The PDK used here is ASAP7 with modified .lib files: the timing, capacitance and power values were changed, while the .lef, .gds and wire RC files are unchanged. All results below are for the modified .lib, and differ from what the original PDK gives.

## config.mk

```make
export PLATFORM = asap7
export DESIGN_NAME = tdm_demux_1_to_n
export DESIGN_NICKNAME = d
export VERILOG_FILES = /design/src/rtl/tdm_demux_1_to_n.sv
export SDC_FILE = /design/constraint.sdc
export NUM_CORES = 1
export LEC_CHECK = 0
export BC_NLDM_LIB_FILES = /design/modified/asap7sc7p5t_AO_RVT_FF_nldm_211120.lib /design/modified/asap7sc7p5t_INVBUF_RVT_FF_nldm_220122.lib /design/modified/asap7sc7p5t_OA_RVT_FF_nldm_211120.lib /design/modified/asap7sc7p5t_SIMPLE_RVT_FF_nldm_211120.lib /design/modified/asap7sc7p5t_SEQ_RVT_FF_nldm_220123.lib
export BUFFER_PORTS_ARGS = -buffer_cell BUFx2_ASAP7_75t_R
export CAP_MARGIN = 20
export CORE_AREA = 0.5 0.5 7.6 7.8
export CORNER = BC
export DETAILED_ROUTE_END_ITERATION = 7
export DIE_AREA = 0 0 8.1 8.3
export PLACE_DENSITY = 0.87
export SLEW_MARGIN = 0
export SYNTH_ARGS = -nofsm -noshare
export SYNTH_HDL_FRONTEND = slang
export SYNTH_SLANG_ARGS = --single-unit
```

## constraint.sdc

```tcl
# times in ps, capacitances in fF
create_clock -name clk -period 150 [get_ports clk]
set_input_delay 22.5 -clock clk [delete_from_list [all_inputs] [get_ports clk]]
set_output_delay 22.5 -clock clk [all_outputs]
set_load 1 [all_outputs]
```

## src/rtl/tdm_demux_1_to_n.sv

```systemverilog
// TDM receive demultiplexer: frame hunt/lock, per-slot channel registers.
// Optional DEMUX_PARITY_EN adds din_par/par_err and drops bad-parity writes.
module tdm_demux_1_to_n #(
  parameter int N_CH = 4,
  parameter int W    = 8
) (
  input  logic              clk,
  input  logic              rst,
  input  logic [W-1:0]      din,
  input  logic              din_valid,
  input  logic              frame_sync,
`ifdef DEMUX_PARITY_EN
  input  logic              din_par,
  output logic              par_err,
`endif
  output logic [N_CH*W-1:0] ch_data,
  output logic [N_CH-1:0]   ch_valid,
  output logic              frame_done,
  output logic              locked,
  output logic              sync_err
);

  localparam int SW = (N_CH > 1) ? $clog2(N_CH) : 1;
  localparam logic [SW-1:0] LAST = SW'(N_CH - 1);
  localparam logic [SW-1:0] ONE  = SW'(1);

  typedef enum logic {
    HUNT   = 1'b0,
    LOCKED = 1'b1
  } state_t;

  state_t          state;
  state_t          nxt_state;
  logic [SW-1:0]   slot;
  logic [SW-1:0]   nxt_slot;
  logic [SW-1:0]   wr_slot;
  logic [W-1:0]    ch_q [N_CH];
  logic [N_CH-1:0] wr_hot;
  logic            take;
  logic            wr_en;
  logic            err;
  logic            fd;
  logic            par_ok;
  logic            hunt;

`ifdef DEMUX_PARITY_EN
  assign par_ok = ~(^{din, din_par});
`else
  assign par_ok = 1'b1;
`endif

  assign hunt = (state == HUNT);

  // Framing decision for the beat being sampled this cycle
  always_comb begin
    take      = 1'b0;
    err       = 1'b0;
    wr_slot   = '0;
    nxt_slot  = slot;
    nxt_state = state;
    if (din_valid) begin
      if (frame_sync) begin
        take      = 1'b1;
        err       = !hunt && (slot != '0);
        nxt_slot  = ONE;
        nxt_state = LOCKED;
      end else if (!hunt && (slot != '0)) begin
        take    = 1'b1;
        wr_slot = slot;
        if (slot == LAST) begin
          nxt_slot = '0;
        end else begin
          nxt_slot = slot + ONE;
        end
      end else if (!hunt) begin
        err       = 1'b1;
        nxt_slot  = '0;
        nxt_state = HUNT;
      end
    end
  end

  assign wr_en  = take && par_ok;
  assign fd     = take && (wr_slot == LAST);
  assign wr_hot = {{(N_CH-1){1'b0}}, 1'b1} << wr_slot;

  always_ff @(posedge clk or posedge rst) begin
    if (rst) begin
      state      <= HUNT;
      slot       <= '0;
      locked     <= 1'b0;
      ch_valid   <= '0;
      frame_done <= 1'b0;
      sync_err   <= 1'b0;
`ifdef DEMUX_PARITY_EN
      par_err    <= 1'b0;
`endif
      for (int k = 0; k < N_CH; k++) begin
        ch_q[k] <= '0;
      end
    end else begin
      state      <= nxt_state;
      slot       <= nxt_slot;
      locked     <= (nxt_state == LOCKED);
      ch_valid   <= wr_en ? wr_hot : '0;
      frame_done <= fd;
      sync_err   <= err;
`ifdef DEMUX_PARITY_EN
      par_err    <= din_valid && !par_ok;
`endif
      if (wr_en) begin
        ch_q[wr_slot] <= din;
      end
    end
  end

  for (genvar g = 0; g < N_CH; g++) begin : g_out
    assign ch_data[g*W +: W] = ch_q[g];
  end

endmodule
```

## asap7_excerpts/config.mk

```make
# Some lines of asap7/config.mk
# The design's config.mk overrides what is set with ?=.
export DONT_USE_CELLS          = *x1p*_ASAP7* *xp*_ASAP7*
export DONT_USE_CELLS          += SDF* ICG*
export MIN_ROUTING_LAYER       ?= M2
export MIN_CLK_ROUTING_LAYER   ?= M4
export MAX_ROUTING_LAYER       ?= M7
```

## asap7_excerpts/tech.lef

```lef
# Some lines of asap7/lef/asap7_tech_1x_201209.lef
LAYER M2
  TYPE ROUTING ;
  DIRECTION HORIZONTAL ;
  WIDTH 0.018 ;
  PITCH 0.045 0.036 ;
END M2
LAYER M3
  TYPE ROUTING ;
  DIRECTION VERTICAL ;
  PITCH 0.036 ;
  WIDTH 0.018 ;
END M3
LAYER M4
  TYPE ROUTING ;
  DIRECTION HORIZONTAL ;
  PITCH 0.048 ;
  WIDTH 0.024 ;
END M4
LAYER M5
  TYPE ROUTING ;
  DIRECTION VERTICAL ;
  PITCH 0.048 ;
  WIDTH 0.024 ;
END M5
LAYER M6
  TYPE ROUTING ;
  DIRECTION HORIZONTAL ;
  PITCH 0.064 ;
  WIDTH 0.032 ;
END M6
LAYER M7
  TYPE ROUTING ;
  DIRECTION VERTICAL ;
  PITCH 0.064 ;
  WIDTH 0.032 ;
  TYPE ROUTING ;
  DIRECTION VERTICAL ;
END M7
# Some lines of asap7/lef/asap7sc7p5t_28_R_1x_220121a.lef
SITE asap7sc7p5t
  CLASS CORE ;
  SIZE 0.054 BY 0.270 ;
END asap7sc7p5t
```

## asap7_excerpts/setRC.tcl

```tcl
# Some lines of asap7/setRC.tcl
# kohm/um and fF/um, for estimates until the routed wires are extracted.
set_layer_rc -layer M2 -resistance 4.62311E-02 -capacitance 1.84542E-01
set_layer_rc -layer M3 -resistance 3.63251E-02 -capacitance 1.53955E-01
set_layer_rc -layer M4 -resistance 2.03083E-02 -capacitance 1.89434E-01
set_layer_rc -layer M5 -resistance 1.93005E-02 -capacitance 1.71593E-01
set_layer_rc -layer M6 -resistance 1.18619E-02 -capacitance 1.76146E-01
set_layer_rc -layer M7 -resistance 1.25311E-02 -capacitance 1.47030E-01
set_wire_rc -signal -resistance 3.23151E-02 -capacitance 1.73323E-01
set_wire_rc -clock -resistance 5.13971E-02 -capacitance 1.44549E-01
```

## asap7_excerpts/modified/cells.lib

```liberty
/* Modified .lib (not the original ASAP7 values) */
/* Excerpt of the modified library that the flow read. Cells: for some kinds of gate, the type with
   the most instances after synthesis (run 1). Some cells of the worst setup path after layout (run
   1) are included. Some of that path's arcs have their delay table, with only the index points near
   the path's slews and loads. Further tables are examples, with their first few index points only.
   Units and nominal conditions, the same in each file, are given once. Everything else is left out.
   */
/* /design/modified/asap7sc7p5t_AO_RVT_FF_nldm_211120.lib (modified) */
library (asap7sc7p5t_AO_RVT_FF_nldm_211120) {
  delay_model : table_lookup;
  capacitive_load_unit (1,ff);
  leakage_power_unit : "1pW";
  time_unit : "1ps";
  voltage_unit : "1V";
  input_threshold_pct_fall : 50;
  input_threshold_pct_rise : 50;
  nom_voltage : 0.77;
  output_threshold_pct_fall : 50;
  output_threshold_pct_rise : 50;
  slew_lower_threshold_pct_fall : 10;
  slew_lower_threshold_pct_rise : 10;
  slew_upper_threshold_pct_fall : 90;
  slew_upper_threshold_pct_rise : 90;
  lu_table_template (delay_template_7x7_x1) {
    variable_1 : input_net_transition;
    variable_2 : total_output_net_capacitance;
  }
  cell (AO21x1_ASAP7_75t_R) {
    area : 0.08748;
    leakage_power () {
      value : 155.009;
    }
    pin (Y) {
      direction : output;
      function : "(A1 * A2) + (B)";
      max_capacitance : 46.08;
      timing () {
        related_pin : "A1";
        timing_sense : positive_unate;
        timing_type : combinational;
        cell_rise (delay_template_7x7_x1) {
          index_1 ("5, 10, 20");
          index_2 ("0.72, 1.44, 2.88");
          values ( \
            "9.35218, 11.0775, 14.1677", \
            "10.0181, 11.7462, 14.8323", \
            "11.1206, 12.8803, 15.9993" \
          );
        }
      }
    }
    pin (A1) {
      direction : input;
      capacitance : 0.514607;
    }
    pin (A2) {
      direction : input;
      capacitance : 0.526364;
    }
    pin (B) {
      direction : input;
      capacitance : 0.526604;
    }
  }
}
/* /design/modified/asap7sc7p5t_INVBUF_RVT_FF_nldm_220122.lib (modified) */
library (asap7sc7p5t_INVBUF_RVT_FF_nldm_211120) {
  lu_table_template (delay_template_7x7_x1) {
    variable_1 : input_net_transition;
    variable_2 : total_output_net_capacitance;
  }
  cell (BUFx6f_ASAP7_75t_R) {
    area : 0.1458;
    leakage_power () {
      value : 555.781;
    }
    pin (Y) {
      direction : output;
      function : "A";
      max_capacitance : 184.32;
      timing () {
        related_pin : "A";
        timing_sense : positive_unate;
        timing_type : combinational;
        cell_rise (delay_template_7x7_x1) {
          index_1 ("5, 10");
          index_2 ("2.88, 5.76");
          values ( \
            "13.0801, 15.0676", \
            "14.9236, 16.901" \
          );
        }
      }
    }
    pin (A) {
      direction : input;
      capacitance : 0.91988;
    }
  }
  cell (INVx1_ASAP7_75t_R) {
    area : 0.04374;
    leakage_power () {
      value : 37.5086;
    }
    pin (Y) {
      direction : output;
      function : "!A";
      max_capacitance : 46.08;
      timing () {
        related_pin : "A";
        timing_sense : negative_unate;
        timing_type : combinational;
        cell_fall (delay_template_7x7_x1) {
          index_1 ("10, 20, 40, 80");
          index_2 ("0.72, 1.44");
          values ( \
            "5.91043, 7.93671", \
            "7.4414, 10.1602", \
            "9.35102, 13.0167", \
            "11.6061, 16.525" \
          );
        }
      }
    }
    pin (A) {
      direction : input;
      capacitance : 0.546973;
    }
  }
  cell (INVx5_ASAP7_75t_R) {
    area : 0.10206;
    pin (Y) {
      direction : output;
      function : "!A";
      max_capacitance : 184.32;
      timing () {
        related_pin : "A";
        timing_sense : negative_unate;
        timing_type : combinational;
        cell_rise (delay_template_7x7_x1) {
          index_1 ("20, 40, 80");
          index_2 ("2.88, 5.76");
          values ( \
            "7.76345, 10.3755", \
            "10.2751, 13.7184", \
            "13.8298, 18.3732" \
          );
        }
      }
    }
    pin (A) {
      direction : input;
      capacitance : 2.58274;
    }
  }
}
/* /design/modified/asap7sc7p5t_OA_RVT_FF_nldm_211120.lib (modified) */
library (asap7sc7p5t_OA_RVT_FF_nldm_211120) {
  lu_table_template (delay_template_7x7_x1) {
    variable_1 : input_net_transition;
    variable_2 : total_output_net_capacitance;
  }
  power_lut_template (power_template_7x7_x1) {
    variable_1 : input_transition_time;
    variable_2 : total_output_net_capacitance;
  }
  cell (OA21x2_ASAP7_75t_R) {
    area : 0.10206;
    leakage_power () {
      value : 293.615;
    }
    pin (Y) {
      direction : output;
      function : "(A1 * B) + (A2 * B)";
      max_capacitance : 92.16;
      timing () {
        related_pin : "A2";
        timing_sense : positive_unate;
        timing_type : combinational;
        cell_rise (delay_template_7x7_x1) {
          index_1 ("10, 20");
          index_2 ("1.44, 2.88");
          values ( \
            "17.7541, 20.4708", \
            "20.6711, 23.3808" \
          );
        }
      }
      internal_power () {
        related_pin : "B";
        when : "(!A1 * A2)";
        rise_power (power_template_7x7_x1) {
          index_1 ("5, 10, 20");
          index_2 ("1.44, 2.88, 5.76");
          values ( \
            "0.150348, 0.157306, 0.165059", \
            "0.146263, 0.152759, 0.160924", \
            "0.142969, 0.147618, 0.150481" \
          );
        }
      }
    }
    pin (A1) {
      direction : input;
      capacitance : 0.43285;
    }
    pin (A2) {
      direction : input;
      capacitance : 0.453943;
    }
    pin (B) {
      direction : input;
      capacitance : 0.445425;
    }
  }
}
/* /design/modified/asap7sc7p5t_SIMPLE_RVT_FF_nldm_211120.lib (modified) */
library (asap7sc7p5t_SIMPLE_RVT_FF_nldm_250407) {
  lu_table_template (delay_template_7x7) {
    variable_1 : input_net_transition;
    variable_2 : total_output_net_capacitance;
  }
  power_lut_template (power_template_7x7) {
    variable_1 : input_transition_time;
    variable_2 : total_output_net_capacitance;
  }
  cell (AND3x1_ASAP7_75t_R) {
    area : 0.08748;
    cell_leakage_power : 127.03;
    leakage_power () {
      value : 127.03;
    }
    pin (Y) {
      direction : output;
      function : "(A * B * C)";
      max_capacitance : 46.08;
      timing () {
        related_pin : "A";
        timing_sense : positive_unate;
        timing_type : combinational;
        cell_rise (delay_template_7x7) {
          index_1 ("5, 10, 20");
          index_2 ("0.72, 1.44");
          values ( \
            "18.1189, 21.0637", \
            "19.5634, 22.4917", \
            "22.4267, 25.3704" \
          );
        }
      }
    }
    pin (A) {
      direction : input;
      capacitance : 0.529191;
    }
    pin (B) {
      direction : input;
      capacitance : 0.496082;
    }
    pin (C) {
      direction : input;
      capacitance : 0.522788;
    }
  }
  cell (NAND2x1_ASAP7_75t_R) {
    area : 0.08748;
    cell_leakage_power : 144.585;
    leakage_power () {
      value : 144.585;
    }
    pin (Y) {
      direction : output;
      function : "(!A) + (!B)";
      max_capacitance : 46.08;
      timing () {
        related_pin : "A";
        timing_sense : negative_unate;
        timing_type : combinational;
        cell_rise (delay_template_7x7) {
          index_1 ("5, 10");
          index_2 ("0.72, 1.44, 2.88");
          values ( \
            "6.82435, 8.58634, 12.0114", \
            "8.2667, 10.0392, 13.4876" \
          );
        }
      }
    }
    pin (A) {
      direction : input;
      capacitance : 0.798445;
    }
    pin (B) {
      direction : input;
      capacitance : 0.799607;
    }
  }
  cell (OR2x2_ASAP7_75t_R) {
    area : 0.08748;
    cell_leakage_power : 153.791;
    leakage_power () {
      value : 153.791;
    }
    pin (Y) {
      direction : output;
      function : "(A) + (B)";
      max_capacitance : 92.16;
      internal_power () {
        related_pin : "B";
        rise_power (power_template_7x7) {
          index_1 ("5, 10");
          index_2 ("1.44, 2.88, 5.76");
          values ( \
            "0.4832, 0.506923, 0.528612", \
            "0.469308, 0.491823, 0.514946" \
          );
        }
      }
    }
    pin (A) {
      direction : input;
      capacitance : 0.470778;
    }
    pin (B) {
      direction : input;
      capacitance : 0.469074;
    }
  }
  cell (OR5x1_ASAP7_75t_R) {
    area : 0.11664;
    pin (Y) {
      direction : output;
      function : "(A) + (B) + (C) + (D) + (E)";
      max_capacitance : 46.08;
      timing () {
        related_pin : "B";
        timing_sense : positive_unate;
        timing_type : combinational;
        cell_fall (delay_template_7x7) {
          index_1 ("5, 10, 20, 40");
          index_2 ("5.76, 11.52, 23.04");
          values ( \
            "40.4372, 53.8408, 78.6657", \
            "41.3071, 54.7138, 79.5406", \
            "43.1968, 56.608, 81.4421", \
            "46.9858, 60.4359, 85.2953" \
          );
        }
      }
    }
    pin (A) {
      direction : input;
      capacitance : 0.465219;
    }
    pin (B) {
      direction : input;
      capacitance : 0.428432;
    }
    pin (C) {
      direction : input;
      capacitance : 0.426789;
    }
    pin (D) {
      direction : input;
      capacitance : 0.427122;
    }
    pin (E) {
      direction : input;
      capacitance : 0.460552;
    }
  }
  cell (TIEHIx1_ASAP7_75t_R) {
    area : 0.04374;
    cell_leakage_power : 1.09835;
    leakage_power () {
      value : 1.09835;
    }
    pin (H) {
      direction : output;
      function : "1";
    }
  }
  cell (XNOR2x2_ASAP7_75t_R) {
    area : 0.16038;
    cell_leakage_power : 175.976;
    leakage_power () {
      value : 175.976;
    }
    pin (Y) {
      direction : output;
      function : "(A * B) + (!A * !B)";
      max_capacitance : 92.16;
      timing () {
        related_pin : "A";
        timing_sense : non_unate;
        timing_type : combinational;
        cell_rise (delay_template_7x7) {
          index_1 ("5, 10, 20");
          index_2 ("1.44, 2.88, 5.76");
          values ( \
            "26.3338, 29.2134, 34.3833", \
            "27.8012, 30.6876, 35.8524", \
            "30.3694, 33.2522, 38.4302" \
          );
        }
      }
    }
    pin (A) {
      direction : input;
      capacitance : 1.01731;
    }
    pin (B) {
      direction : input;
      capacitance : 0.95348;
    }
  }
}
/* /design/modified/asap7sc7p5t_SEQ_RVT_FF_nldm_220123.lib (modified) */
library (asap7sc7p5t_SEQ_RVT_FF_nldm_220123) {
  lu_table_template (delay_template_7x7) {
    variable_1 : input_net_transition;
    variable_2 : total_output_net_capacitance;
  }
  power_lut_template (passive_power_template_7x1) {
    variable_1 : input_transition_time;
  }
  cell (DFFASRHQNx1_ASAP7_75t_R) {
    area : 0.37908;
    leakage_power () {
      value : 333.674;
    }
    pin (QN) {
      direction : output;
      function : "IQN";
      max_capacitance : 46.08;
      timing () {
        related_pin : "CLK";
        timing_sense : non_unate;
        timing_type : rising_edge;
        cell_rise (delay_template_7x7) {
          index_1 ("20, 40");
          index_2 ("1.44, 2.88");
          values ( \
            "38.0028, 42.9599", \
            "41.3405, 46.299" \
          );
        }
      }
    }
    pin (CLK) {
      direction : input;
      capacitance : 0.437742;
      internal_power () {
        when : "(!D * !RESETN * !SETN * !QN)";
        rise_power (passive_power_template_7x1) {
          index_1 ("5, 10");
          values ( \
            "0.20739, 0.204389" \
          );
        }
      }
    }
    pin (D) {
      direction : input;
      capacitance : 0.542383;
    }
    pin (RESETN) {
      direction : input;
      capacitance : 0.698531;
    }
    pin (SETN) {
      direction : input;
      capacitance : 1.01308;
    }
    ff (IQN,IQNN) {
      clear : "!SETN";
      clocked_on : "CLK";
      next_state : "!D";
      preset : "!RESETN";
    }
  }
}
```

(results with the modified .lib)
* Yosys cells after proc, flatten, opt, wreduce, memory -nomap -nowiden
Index checks and enable logic that the tools add are counted.
** Word-level totals
- Register bits after elaboration :: 41
- Bits in latches :: 0
- Memory bits (writable) :: 0
- Memory bits (read-only) :: 0
- Logic and storage cells :: 44
- Memories :: 0
** Cells by class
- Add/sub/neg operators :: 1
- Multiply operators :: 0
- Divide/modulo/power cells :: 0
- Magnitude comparators :: 2
- Equal/unequal tests :: 3
- Shift operators :: 1
- Multiplexer cells :: 20
- Bitwise gates (word level) :: 1
- Reduce and logical (&&, ||, !) cells :: 7
** Operators by type and width (count)
- bitwise mux 32 bit :: 1
- demux 8 bit (select 2 bit) :: 1
- 2-to-1 mux 2 bit :: 7
- 2-to-1 mux 1 bit :: 9
- 2-to-1 mux 8 bit :: 1
- equality test 2 bit (second input constant) :: 2
- 2-to-1 mux 4 bit :: 1
- AND reduction 2 bit :: 2
- << shifter 1 x 2 -> 4 bit (first input constant) :: 1
- greater-or-equal comparator 3 bit (second input constant) :: 1
- logical AND 1 bit :: 3
- < comparator 3 x 1 -> 1 bit (second input constant) :: 1
- inverter 2 -> 3 bit :: 1
- nonzero test 3 bit :: 1
- adder 2 x 1 -> 2 bit (second input constant) :: 1
- != test 2 bit (second input constant) :: 1
- nonzero test 2 bit :: 1

* Depth between registers and ports, before layout
Gate-level depths: netlist (run 1).
- Depth in word-level cells :: 11
- Gate-level depth with buffers :: 6

* Least setup slack after synthesis (run 1)
OpenSTA, ideal clock, no wires.
- Path kind :: register -> register
- From :: register slot[0]
- To :: register ch_q (netlist bit ch_data[16])
- Setup time :: 12.5 ps
- Data arrival time :: 116.3 ps
- Required time :: 137.5 ps
- Setup slack :: 21.3 ps
- Cell stages (with the launch flop) :: 6
- Clock period less this slack :: 128.7 ps
- Cell sequence :: DFFASRHQNx1 > INVx1 > OR5x1 > BUFx6f > INVx5 > OA21x2
** On the way
- Longest elaborated chain between the ends :: 11
- Elaborated cells on any way between the ends :: 15
** RTL lines
- start: declaration :: RTL line 34 : logic [SW-1:0] slot;
- start signal: assignment :: RTL line 103 : slot <= nxt_slot;
- nonzero test 2 bit :: RTL line 67 : end else if (!hunt && (slot != '0)) begin
- logical AND 1 bit :: RTL line 67
- 2-to-1 mux 2 bit :: RTL line 67
- 2-to-1 mux 2 bit :: RTL line 62 : if (frame_sync) begin
- 2-to-1 mux 2 bit :: RTL line 61 : if (din_valid) begin
- inverter 2 -> 3 bit (implied by the code) :: RTL line 112 : ch_q[wr_slot] <= din;
- greater-or-equal comparator 3 bit (implied by the code) / < comparator 3 x 1 -> 1 bit (equally long branches) :: RTL line 112
- logical AND 1 bit (implied by the code) :: RTL line 112
- 2-to-1 mux 8 bit (implied by the code) :: RTL line 112
- demux 8 bit (select 2 bit) :: RTL line 112
- bitwise mux 32 bit :: RTL line 112
- end signal: indexed assignment :: RTL line 112
- end: declaration :: RTL line 37 : logic [W-1:0] ch_q [N_CH];
Several ways; a longest one is shown, not always the timed one.
A chain may end at the register's enable or synchronous reset.

* Worst setup path in the final report (run 1)
- From :: register slot[1]
- To :: register ch_q (netlist bit ch_data[14])
Same word-level chain as after synthesis.

* Cells and area after synthesis (run 1), for the excerpt's cell types
** Cells by type
- INVx1 :: count 41, area 1.793 um^2
- DFFASRHQNx1 :: count 40, area 15.163 um^2
- OA21x2 :: count 33, area 3.368 um^2
- OR2x2 :: count 32, area 2.799 um^2
- BUFx6f :: count 4, area 0.583 um^2
- NAND2x1 :: count 4, area 0.350 um^2
- OR5x1 :: count 3, area 0.350 um^2
- INVx5 :: count 3, area 0.306 um^2
- AND3x1 :: count 3, area 0.262 um^2
- AO21x1 :: count 3, area 0.262 um^2
- XNOR2x2 :: count 1, area 0.160 um^2
- TIEHIx1 :: count 1, area 0.044 um^2
- other types (3) :: count 5, area 0.379 um^2
- all cells :: count 173, area 25.821 um^2

* Worst setup path after layout (run 1), arc by arc
Extracted parasitics: loads include the wires, and delays are computed at the effective capacitance, not at the whole load.
** Start of the path
- Path kind :: register -> register
- Clock arrival at the launching flip-flop :: 41.5 ps
** Arc by arc
- DFFASRHQNx1 :: arc CLK->QN, edges rise->rise, input wire delay 0.0 ps, slew at the input 25.5 ps, fanout 4, load 2.48 fF, cell delay 42.4 ps
- INVx1 :: arc A->Y, edges rise->fall, input wire delay 0.2 ps, slew at the input 21.4 ps, fanout 2, load 1.18 fF, cell delay 9.3 ps
- OR5x1 :: arc B->Y, edges fall->fall, input wire delay 0.1 ps, slew at the input 11.1 ps, fanout 10, load 8.35 fF, cell delay 46.4 ps
- INVx5 :: arc A->Y, edges fall->rise, input wire delay 2.1 ps, slew at the input 48.3 ps, fanout 9, load 5.23 fF, cell delay 13.8 ps
- OA21x2 :: arc A2->Y, edges rise->rise, input wire delay 0.6 ps, slew at the input 17.7 ps, fanout 1, load 0.70 fF, cell delay 18.6 ps
** At the end point
- Data arrival time :: 175.0 ps
- Required time :: 179.8 ps
- Setup slack :: 4.8 ps

(results with the modified .lib)
==> impl_metrics.toml, run 1 <==
[status]
status = "complete, no violations"

[floorplan]
die_h_um = 8.30
start_util_pct = 52.4
die_w_um = 8.10
pin_count = 51
die_area_um2 = 67.2
coreArea_um2 = 49.3
num_rows = 26

[final_layout]
drive_gt1_share_pct = 50.4
final.fill_count = 274
syn_to_final_growth_pct = 28.0
fin_nets = 279
diodes = 0

[min_path]
min_from = "frame_sync"
hold_path_class = "in -> reg"
hold-path-cell-count = 4
hold_end = "slot[1]"

[cts]
root_buffer = "BUFx2"
cts_tree = "done"
cts.sinks = 40
cts_hold_buf = 0
cts.clk_slew.worst_paths_ps = 26
cts_buffer_depth = 2
clkLatencyLatePin_ps = 42
numCtsBuffers = 5
cts-htree-levels = 2

[timing]
drv_slew = 0
fin_setup_tns_ps = 0
hold_ws_ps = 9.60
finClkSkew_ps = 3.56
fin_crit_ps = 145
tightest_slew_ps = 91.3
max_clock_freq_mhz = 6890
hold_viol = 0
layout_setup_ws_ps = 4.79
rsz0062_at_grt = "false"
fin_crit_sh_pct = 96.8
setup_viol = 0
timing.slew.headroom_pct = 71.5

[routing]
drt_wl_total_um = 441
vias = 1767
viasPerCell = 5.52
drcViolationCount = 0
ant_nets = 0
wl_per_cell_um = 1.38
drtIter0Drc = 17
drtPass1Iterations = 2

[worst_setup_path]
cp-end-kind = "register"
arrival_ps = 175
path_max_fanout = 10
reg2reg_slack_ps = 5
rr_startpoint = "slot[1]"
crit_path_start_kind = "register"
r2r-end = "ch_data[14]"
crit_type = "reg -> reg"
critPathRequiredTime_ps = 180
r2r_cells = 4

[synth]
yosysWarnings = 1
ys_seq_area_share_pct = 58.7
synth_cell_types = 15
synth_commonest_cells = "INVx1, DFFASRHQNx1, OA21x2"
async_flop_share_pct = 100
synthMostInstantiatedCell = "INVx1"
syn_avg_cell_area_um2 = 0.149
yosysTopAreaCellShare_pct = 58.7
ys_top_cells_by_area = "DFFASRHQNx1, OA21x2, OR2x2"
syn_area_um2 = 25.8
synthFlopType = "DFFASRHQNx1"
yosysTopAreaCell = "DFFASRHQNx1"
ys_ff_latch = 40
synth_cells = 173

[power_and_ir_drop]
switching_share_pct = 34.8
ir_worst_vdd_mv = 7.15
clkPwrFrac_pct = 17.7
p_int_uw = 662
combPwrFrac_pct = 42.4
design_power_total_mw = 1.01
leakagePower_nw = 28.7
power_density_nw_per_um2 = 30700
power_frac_seq_pct = 39.9
switching_power_uw = 353

[placed_design]
post-place-ws_ps = 9.89
dpl.hpwl_um = 338
gp_congestion = 0.496
io_buffers = 50

[global_routing]
grt_pass1_vias = 1558
grtUsageTotal_pct = 8.57
grt_max_degree = 41
grt_pass1_wl_um = 710
overflow = 0

[job]
maxCapViolCount = 0
[critical path: stages, from the launching register on]
cell         delay (ps)
DFFASRHQNx1          42
INVx1                 9
OR5x1                46
INVx5                14
OA21x2               19
[registers in the layout, summed over array words and instances, names as in the netlist]
signal / flops
ch_valid: 4
slot: 2
ch_data: 32
state: 1
sync_err: 1
[worst max path at each step]
stage / from / to / slack (ps)
CTS: state / locked / 0.9
global placement: din_valid / ch_data[8] / 12
finish: slot[1] / ch_data[14] / 5
global route: slot[1] / ch_data[14] / 0.9
floorplan: slot[0] / ch_data[16] / 21
detailed placement: slot[0] / ch_data[19] / 10
[power groups by stage]
stage	Sequential, mW	Combinational [mW]	Clock [mW]
after global routing	0.412	0.457	0.196
after detailed placement	0.413	0.428	0
after floorplan	0.409	0.271	0
final	0.405	0.431	0.180
after CTS	0.406	0.430	0.184
after global placement	0.409	0.422	0
[metal layers]
| metal | GRT usage [%] | wire length, um | up-vias |
|---|---|---|---|
| M1 | - | - | 662 |
| M5 | 3.08 | 22 | 0 |
| M2 | 18.8 | 155 | 953 |
| M6 | 0 | 0 | 0 |
| M7 | 0 | 0 | - |
| M4 | 3.73 | 53 | 31 |
| M3 | 16.7 | 210 | 121 |
[through the flow]
stage	area [um2]	utilization [%]	instances
6_report	33.1	67.1	320
5_1_grt	33.1	67.1	320
4_1_cts	32.9	66.8	319
3_5_place_dp	32.2	65.4	311
3_3_place_gp	32.2	65.4	311
2_1_floorplan	27.5	-	212
[kinds of logic (layout without fill, tap and decap cells)]
family,Yosys count,after routing,share of synthesized area (%)
xor gates and xnor gates,1,1,0.621
DFF,40,40,58.7
and+or+nand+nor,42,42,14.6
buffers and inverters,52,108,11.4
other,1,40,0.169
AOI/OAI and AO/OA,37,37,14.5
[area by class of cell]
cell class | instances | area [um2] | area share, %
clock buffer | 8 | 0.714 | 2.16
inverter | 46 | 2.23 | 6.75
multi-input combinational | 80 | 7.68 | 23.2
sequential | 40 | 15.2 | 45.9
tap | 52 | 1.52 | 4.59
tie | 40 | 1.75 | 5.29
timing repair buffer | 54 | 3.99 | 12.1
[what timing repair did]
action / CTS / global route
setup buffers: 0 / 1
resized for setup: 0 / 2
endpoints found under the setup margin: 0 / 5
[cells in the final DEF (no fill, tap or decap)]
master       count
INVx2            3
BUFx3            4
DFFASRHQNx1     40
OR2x2           32
TIEHIx1         40
INVx1           40
NAND2x1          4
OA21x2          33
AO21x1           3
AND3x1           3
OR5x1            2
BUFx4            2
BUFx6f           1
INVx5            3
OAI21x1          1
BUFx2           55
XNOR2x2          1
OR5x2            1
(Power assumes the default switching activity.)
==> run 2: changes to the inputs <==
--- a/config.mk
+++ b/config.mk
@@ -5,14 +5,15 @@
 export SDC_FILE = /design/constraint.sdc
 export NUM_CORES = 1
 export LEC_CHECK = 0
+export ABC_AREA = 1
 export BC_NLDM_LIB_FILES = /design/modified/asap7sc7p5t_AO_RVT_FF_nldm_211120.lib /design/modified/asap7sc7p5t_INVBUF_RVT_FF_nldm_220122.lib /design/modified/asap7sc7p5t_OA_RVT_FF_nldm_211120.lib /design/modified/asap7sc7p5t_SIMPLE_RVT_FF_nldm_211120.lib /design/modified/asap7sc7p5t_SEQ_RVT_FF_nldm_220123.lib
 export BUFFER_PORTS_ARGS = -buffer_cell BUFx2_ASAP7_75t_R
 export CAP_MARGIN = 20
-export CORE_AREA = 0.5 0.5 7.6 7.8
+export CORE_AREA = 0.5 0.5 8.5 8.7
 export CORNER = BC
 export DETAILED_ROUTE_END_ITERATION = 7
-export DIE_AREA = 0 0 8.1 8.3
-export PLACE_DENSITY = 0.87
+export DIE_AREA = 0 0 9 9.2
+export PLACE_DENSITY = 0.86
 export SLEW_MARGIN = 0
 export SYNTH_ARGS = -nofsm -noshare
 export SYNTH_HDL_FRONTEND = slang
==> constraint.sdc (replaced) <==
# times in ps, capacitances in fF
create_clock -name clk -period 180 [get_ports clk]
set_input_delay 27 -clock clk [delete_from_list [all_inputs] [get_ports clk]]
set_output_delay 27 -clock clk [all_outputs]
set_load 1 [all_outputs]
(results with the modified .lib)
==> impl_metrics.toml, run 2 <==
[floorplan]
coreArea_um2 = 64.3
die_h_um = 9.20
num_rows = 30
die_area_um2 = 82.8
pin_count = 51
start_util_pct = 52.2
die_w_um = 9

[power_and_ir_drop]
leakagePower_nw = 34.0
p_int_uw = 517
power_density_nw_per_um2 = 23300
switching_power_uw = 418
clkPwrFrac_pct = 16.0
switching_share_pct = 44.7
ir_worst_vdd_mv = 5.59
combPwrFrac_pct = 50.3
power_frac_seq_pct = 33.7

[worst_setup_path]
cp-end-kind = "output pin"
crit_type = "reg -> out"
crit_path_start_kind = "register"
path_max_fanout = 5
arrival_ps = 136
critPathRequiredTime_ps = 153

[global_routing]
grtUsageTotal_pct = 8.69
grt_pass1_vias = 1980
grt_max_degree = 41
grt_pass1_wl_um = 900
overflow = 0

[timing]
fin_setup_tns_ps = 0
max_clock_freq_mhz = 6130
timing.slew.headroom_pct = 70.7
hold_viol = 0
tightest_slew_ps = 93.6
fin_crit_sh_pct = 90.7
rsz0062_at_grt = "false"
setup_viol = 0
fin_crit_ps = 163
drv_slew = 0
hold_ws_ps = 3.48
finClkSkew_ps = 3.78

[synth]
ys_seq_area_share_pct = 45.2
synth_cells = 207
yosysTopAreaCell = "DFFASRHQNx1"
yosysTopAreaCellShare_pct = 45.2
yosysWarnings = 1
synth_commonest_cells = "INVx1, DFFASRHQNx1, NAND2x2"
async_flop_share_pct = 100
syn_area_um2 = 33.6
synth_cell_types = 22
synthFlopType = "DFFASRHQNx1"
ys_top_cells_by_area = "DFFASRHQNx1, NAND3x1, NAND2x2"
ys_ff_latch = 40
synthMostInstantiatedCell = "INVx1"
syn_avg_cell_area_um2 = 0.162

[routing]
drt_wl_total_um = 522
drtPass1Iterations = 2
drtIter0Drc = 14
viasPerCell = 5.56
ant_nets = 0
vias = 1997
drcViolationCount = 0
wl_per_cell_um = 1.45

[final_layout]
layout_common_cells = "BUFx2, INVx1, DFFASRHQNx1, TIEHIx1, NAND2x2"
utilization_pct = 62.5
fin_nets = 311
largest_reg_flops = 32
drive_gt1_share_pct = 33.4
stdcell_count = 359
diodes = 0
final_common_cell = "BUFx2"
syn_to_final_growth_pct = 19.8
final.fill_count = 316

[placed_design]
dpl.hpwl_um = 402
gp_congestion = 0.508
io_buffers = 50
dp_cells = 351

[cts]
numCtsBuffers = 5
cts_tree = "done"
cts.sinks = 40
cts_hold_buf = 1
cts-htree-levels = 2
postCtsSetupRepairBufs = 0
cts_buffer_depth = 2
cts.clk_slew.worst_paths_ps = 28
clkLatencyLatePin_ps = 43
root_buffer = "BUFx2"
cts_resized = 0

[job]
maxCapViolCount = 0

[min_path]
hold_path_class = "in -> reg"

[status]
status = "complete, no violations"
==> run 2: cell types whose count changed in the layout (fill, tap and decap cells not counted), moves of 4 or more <==
cell     previous run  this run
AOI21x1             0         4
OAI21x1             1        24
NAND2x2             0        26
AO21x1              3         8
OA21x2             33         0
NAND3x1             0        24
NOR2x1              0        12
OR2x2              32         0
==> run 2: per-stage QoR <==
stage          total power [mW]  setup WS (ps)  instance area (um2)
2_1_floorplan             0.678           56.5                 35.3
3_3_place_gp              0.788           27.6                 39.5
3_5_place_dp              0.796           23.8                 39.5
4_1_cts                   0.943           17.7                 40.2
5_1_grt                   0.983           13.1                 40.2
6_report                  0.935           16.8                 40.2
==> run 2: path summary, 6_finish.rpt <==
| path | start | to | slack, ps | depth (start not counted) |
|---|---|---|---|---|
| setup / recovery | state | locked | 17 | 2 |
| hold reg to reg | ch_data[25] | ch_data[25] | 39 | 3 |
| max in group asynchronous | rst | ch_data[30] | 141 | 3 |
| hold / removal | din[2] | ch_data[2] | 3 | 2 |
| min in group asynchronous | rst | ch_data[13] | 18 | 3 |
| setup reg to reg | slot[0] | ch_data[30] | 21 | 5 |
==> run 2: layer usage <==
metal  routed length (um)  vias up  share of wire, %  GRT usage [%]
M7                      0        -                 0              0
M6                      0        0                 0              0
M5                     21        0               4.0           2.79
M4                     47       33               9.0           2.81
M3                    269      117                52           17.4
M2                    184     1079                35           19.8
M1                      -      768                 -              -
==> run 2: power by group through the flow <==
stage / clock network (mW) / registers [mW] / logic [mW]
3_5_place_dp: 0 / 0.321 / 0.475
4_1_cts: 0.151 / 0.316 / 0.476
5_1_grt: 0.159 / 0.321 / 0.503
6_report: 0.149 / 0.315 / 0.471
2_1_floorplan: 0 / 0.311 / 0.367
3_3_place_gp: 0 / 0.319 / 0.468
==> run 2: layout make-up <==
class	count	area, um2	share of cell area [%]
well taps	60	1.75	4.35
inverters	51	2.73	6.78
repair buffers	52	3.81	9.46
multi-input cells	109	14.4	35.7
clock buffers	7	0.656	1.63
tie cells	40	1.75	4.35
flip-flops and latches	40	15.2	37.7
==> run 2: cells by family (layout without fill, tap and decap cells) <==
logic type             count (synthesis)  in the layout  synth area share [%]
other                                  1             40                 0.130
buffers and inverters                 57            110                  11.9
AOI/OAI and AO/OA                     38             38                  12.6
DFF                                   40             40                  45.2
and+or+nand+nor                       71             71                  30.2
==> run 2: worst max-delay path, cell delays in order (launching register included) <==
cell and delay, ps:
DFFASRHQNx1 60, INVx8 12, BUFx2 18
